File: config.mk
export PLATFORM = ihp-sg13g2
export DESIGN_NAME = sync_slow
export DESIGN_NICKNAME = d
export VERILOG_FILES = /design/src/rtl/sync_slow_pkg.sv /design/src/rtl/sync_slow_bit_sync.sv /design/src/rtl/sync_slow.sv
export SDC_FILE = /design/constraint.sdc
export NUM_CORES = 1
export LEC_CHECK = 0
export BUFFER_PORTS_ARGS = -buffer_cell sg13g2_buf_1
export CORE_AREA = 20 20 102 105
export DETAILED_ROUTE_END_ITERATION = 8
export DIE_AREA = 0 0 122 125
export GPL_ROUTABILITY_DRIVEN = 0
export PLACE_DENSITY = 0.78
export SLEW_MARGIN = 25
export SYNTH_ARGS = -nofsm -noshare
export SYNTH_HDL_FRONTEND = slang
export SYNTH_SLANG_ARGS = --single-unit
export TNS_END_PERCENT = 100
File: constraint.sdc
create_clock -name clk_rx -period 0.8 [get_ports clk_rx]
set_input_delay 0.08 -clock clk_rx [delete_from_list [all_inputs] [get_ports clk_rx]]
set_output_delay 0.08 -clock clk_rx [all_outputs]
set_load 0.03 [all_outputs]
File: src/rtl/sync_slow_pkg.sv
// Shared defaults and data word type for the slow-clock-domain receive synchronizer.
// Holds no logic; imported by sync_slow and by anything sizing data to its defaults.
package sync_slow_pkg;

  localparam int DEF_DATA_W      = 32;
  localparam int DEF_SYNC_STAGES = 2;

  typedef logic [DEF_DATA_W-1:0] data_t;

endpackage

File: src/rtl/sync_slow_bit_sync.sv
// Multi-flop synchronizer for one level signal; q follows d after STAGES clk_rx edges.
// No backpressure: the input is sampled every cycle and never stalled.
module bit_sync #(
  parameter int STAGES = 2
) (
  input  logic clk_rx,
  input  logic reset,
  input  logic d,
  output logic q
);

  if (STAGES < 2 || STAGES > 4) begin : g_bad_stages
    $error("bit_sync: STAGES must be in 2..4");
  end

  logic [STAGES-1:0] sync_q;

  // d goes straight into the first flop: nothing combinational ahead of it.
  always_ff @(posedge clk_rx) begin
    if (reset) begin
      sync_q <= '0;
    end else begin
      sync_q <= {sync_q[STAGES-2:0], d};
    end
  end

  assign q = sync_q[STAGES-1];

endmodule

File: src/rtl/sync_slow.sv
// Captures sdata on the rising edge of synchronized vi; vo/rdata/snt update SYNC_STAGES edges after vi is first sampled high.
// Backpressure via four-phase handshake: snt holds until synchronized vi drops, and no new request is taken before that.
module sync_slow
  import sync_slow_pkg::*;
#(
  parameter int DATA_W      = DEF_DATA_W,
  parameter int SYNC_STAGES = DEF_SYNC_STAGES
) (
  input  logic              clk_rx,
  input  logic              reset,
  input  logic              vi,
  input  logic [DATA_W-1:0] sdata,
  output logic              vo,
  output logic [DATA_W-1:0] rdata,
  output logic              snt
);

  logic vi_sync;
  logic vi_hist;
  logic req_rise;

  bit_sync #(
    .STAGES (SYNC_STAGES)
  ) u_bit_sync (
    .clk_rx (clk_rx),
    .reset  (reset),
    .d      (vi),
    .q      (vi_sync)
  );

  // vi_hist only returns to 0 once vi_sync has been seen low, which blocks re-detection.
  assign req_rise = vi_sync & ~vi_hist;

  always_ff @(posedge clk_rx) begin
    if (reset) begin
      vi_hist <= 1'b0;
      vo      <= 1'b0;
      snt     <= 1'b0;
      rdata   <= '0;
    end else begin
      vi_hist <= vi_sync;
      vo      <= req_rise;
      if (req_rise) begin
        rdata <= sdata;
        snt   <= 1'b1;
      end else if (!vi_sync) begin
        snt <= 1'b0;
      end
    end
  end

endmodule

# Yosys cells after proc, flatten, opt, wreduce, memory -nomap -nowiden
# Cells that the tools add are included.
# word_totals
inputBits	35
reg_bits	37
output_inout_bits	34
# op_classes
n_bitwise	2
muxes	2
n_eq_ne	1
# ops
operator	count
1-bit 2-to-1 mux	2
2-bit inequality test, second input constant	1
1-bit AND	1
1-bit inverter	1

# Depth between registers and ports, before layout
# logic_depth
word_depth	3
depth_mapped	5

# By module
# Synthesis repeated with hierarchy kept, for this count alone.
# unflattened
cells_unflattened	153
area_unflattened_um2	3300.4
# modules_own_cells
module	n_inst	cells_per_inst	area_each_um2
sync_slow	1	148	3177.0
bit_sync	1	5	123.4

# Worst setup path after synthesis
# OpenSTA, ideal clock, no wires.
# synth_path
path_type	register -> register
start	reg u_bit_sync.sync_q[1]
end	reg rdata[10]
setup_time_ns	0.122
stages_incl_launch_ff	5
n_path_buf	2
required_ns	0.678
slack_ns	0.085
t_arrival_ns	0.593
cell_sequence	dfrbpq_1 nor2b_2 buf_8 buf_16 mux2_1
# synth_between
elab_chain_len	1
# synth_rtl
item	line	source
from (decl)	sync_slow_bit_sync.sv:16	logic [STAGES-1:0] sync_q;
from (signal assigned)	sync_slow_bit_sync.sv:23	sync_q <= {sync_q[STAGES-2:0], d};
1-bit AND	sync_slow.sv:32	assign req_rise = vi_sync & ~vi_hist;
to (signal assigned)	sync_slow.sv:44	rdata <= sdata;
to (decl)	sync_slow.sv:14	output logic [DATA_W-1:0] rdata,
# No other way between the ends.
# A chain may end at the register's enable or synchronous reset.

# Worst setup path after layout
# layout_path
start	reg u_bit_sync.sync_q[1]
end	reg rdata[27]
# Same word-level chain as after synthesis.

==> flow_summary.json <==
{
  "status": "finished, violations left",
  "violations": "negative setup slack",
  "skew_ns": 0.00400,
  "setup_violations": 1,
  "path_cells": "nor2b_2, buf_8, buf_1, mux2_2",
  "grt_max_degree": 9,
  "antenna_found_initial": 0,
  "io_pins": 69,
  "via_count": 1246,
  "p_sw_w": 0.000591,
  "ctsHtreeMaxLevel": 3,
  "drt-pass1-iter-count": 4,
  "drt_iter0_markers": 52,
  "synth_area_sq_mm": 0.00333,
  "core-area_sq_mm": 0.00648,
  "worstSetupStartpoint": "u_bit_sync.sync_q[1]",
  "worst_hold_slack_ns": 0.0133,
  "cts_buffers": 9,
  "cp.arrival_ns": 0.90,
  "rr_worst_depth": 4,
  "slew_headroom_pct": 93.9,
  "io_buffers": 68,
  "drc": 0,
  "root_buffer": "buf_4",
  "nWellTaps": 0,
  "cp.required_ns": 0.90,
  "grt_pass1_vias": 1372,
  "cp_num_cells": 4,
  "r2r_slack_ns": -0.002,
  "p_per_area_mw_per_mm2": 866,
  "p_seq_share_pct": 68.4,
  "max_freq_mhz": 1250,
  "yosysSeqAreaShare_pct": 54.4,
  "die_h_microns": 125,
  "cts_sinks": 37,
  "fin_nets": 321,
  "die_x_microns": 122,
  "drv_fanout": 0,
  "area_delta_synth_final_pct": 31.4,
  "setup_tns_ns": -0.00161,
  "clock_tree.buffer_depth": 2,
  "critPathCaptureType": "register",
  "slew_viol_final": 0,
  "worst_pin_slew_ns": 0.153,
  "dpl.hpwl_microns": 4720,
  "synth_top_area_share_pct": 54.4,
  "cap_violations": 0,
  "drive_gt1_share_pct": 9.41,
  "reg2reg_from": "u_bit_sync.sync_q[1]",
  "critPathBufInv": 2,
  "peakVddDrop_v": 0.00808,
  "hold_viol_final": 0,
  "viasPerCell": 4.34,
  "fin_util_pct": 67.6,
  "grt_pass1_wl_microns": 8730,
  "critPathMaxStageDelay_ns": 0.18,
  "clkSlewWorstSetupHoldPaths_ns": 0.04,
  "start_util_pct": 51.4,
  "cts_tree": "built",
  "worst_slack_ns": -0.00161,
  "worst_path_max_delay_cell": "dfrbpq_1",
  "ys_top_cells_by_area": "dfrbpq_1 54%, nor2b_1 18%, mux2_1 16%, buf_16 4.1%, buf_8 2.1%",
  "fin_crit_sh_pct": 100,
  "grt_setup_unrepaired": "true",
  "internal-power_w": 0.00320,
  "criticalPathCategory": "register to register",
  "grt_usage_pct": 5.37,
  "synthCells": 154,
  "period_needed_ns": 0.802,
  "switching_share_pct": 15.6,
  "drt-total-wl_microns": 5780,
  "critPathCapture": "rdata[27]",
  "yosys_warnings": 1,
  "synth_top_area_cell": "dfrbpq_1",
  "combPwrFrac_pct": 9.9,
  "p_clk_share_pct": 21.8,
  "drtAntennaViolNets": 0,
  "p_leak_nw": 155,
  "r2r-end": "rdata[27]",
  "crit_family": "buffers and inverters",
  "synth-seq-cells": 37,
  "crit_path_start_kind": "register",
  "hold_path.class": "primary input to register",
  "grt-ovfl-total": 0,
  "hold_buffers": 0,
  "syn_avg_cell_area_sq_um": 21.6,
  "insertion_delay_ns": 0.22,
  "row_count": 21,
  "dieArea_sq_mm": 0.0153,
  "post_drt_wl_per_cell_microns": 20.1,
  "worst-path-max-fanout": 5,
  "finalPower_w": 0.00379,
  "yosysUniqueCellTypes": 14,
  "n_antenna_cell": 0
}
power groups by stage:
stage | clock (W) | sequential [W] | combinational, W
after CTS | 0.000848 | 0.00259 | 0.000353
after global placement | 0 | 0.00262 | 0.000345
final | 0.000825 | 0.00259 | 0.000375
after detailed placement | 0 | 0.00262 | 0.000350
after floorplan | 0 | 0.00267 | 0.000216
after global routing | 0.000919 | 0.00259 | 0.000406
through the flow:
step | instance area [sq um] | setup WS (ns) | std cells
2_1_floorplan | 3590 | 0.0852 | 190
3_3_place_gp | 4070 | 0.0238 | 264
3_5_place_dp | 4070 | 0.00743 | 264
4_1_cts | 4240 | 0.00730 | 279
5_1_grt | 4380 | -0.0359 | 287
6_report | 4380 | -0.00161 | 287
worst min-delay path by stage:
| stage | startpoint | slack (ns) | cells after the start | to |
|---|---|---|---|---|
| after CTS | vi | 0.007 | 2 | u_bit_sync.sync_q[0] |
| after global routing | vi | 0.009 | 2 | u_bit_sync.sync_q[0] |
| after floorplan | vi | 0.17 | 1 | u_bit_sync.sync_q[0] |
| after global placement | vi | 0.23 | 2 | u_bit_sync.sync_q[0] |
| final | vi | 0.01 | 2 | u_bit_sync.sync_q[0] |
| after detailed placement | vi | 0.24 | 2 | u_bit_sync.sync_q[0] |
state kept, by name (all words and copies together) (netlist names):
name	flops
vi_hist	1
rdata	32
vo	1
snt	1
u_bit_sync.sync_q	2
logic make-up after synthesis:
family,synth area share [%]
AO/OA/AOI/OAI,0.272
AND/OR/NAND/NOR,18.8
flip-flops,54.4
multiplexers,17.5
buffers and inverters,8.71
other,0.218
per-layer routing:
| layer | up-vias | wire (microns) | GRT usage [%] |
|---|---|---|---|
| Metal5 | - | 0 | 0 |
| Metal4 | 0 | 10 | 0 |
| Metal3 | 4 | 2530 | 8.38 |
| Metal2 | 492 | 3240 | 13.6 |
| Metal1 | 750 | - | - |
layout by cell type (no fill, tap or decap):
master    netlist  final
a21oi_1         1      1
buf_1           2     82
buf_16          3      3
buf_2           0      6
buf_4           4     10
buf_8           3      5
dfrbpq_1       37     37
inv_1           2      5
mux2_1         30     30
mux2_2          2      2
nand2b_1        1      1
nor2_1          1      1
nor2b_1        66     66
nor2b_2         1      1
tiehi           1     37
repair_timing:
item	CTS	global route
setup buffers	3	8
setup endpoints to repair	15	24
resized for setup	0	6
layout make-up:
class / count / area, sq um
fillers: 329 / 2100
multi-input cells: 102 / 1220
inverters: 2 / 10.9
tie cells: 37 / 269
clock inverters: 3 / 16.3
repair buffers: 97 / 918
clock buffers: 9 / 131
flip-flops and latches: 37 / 1810
cells in the mapped netlist, drive strengths merged:
cell,n
a21oi,1
dfrbpq,37
nor2,1
inv,2
mux2,32
tiehi,1
nor2b,67
buf,12
nand2b,1
worst reg2reg max path: cells and delay by family, from the launching register on:
| kind | cells | stage delay [ns] |
|---|---|---|
| mux | 1 | 0.17 |
| simple gates | 1 | 0.14 |
| buf+inv | 2 | 0.19 |
| flops | 1 | 0.18 |
No activity file was read; power rests on OpenSTA's default activity.
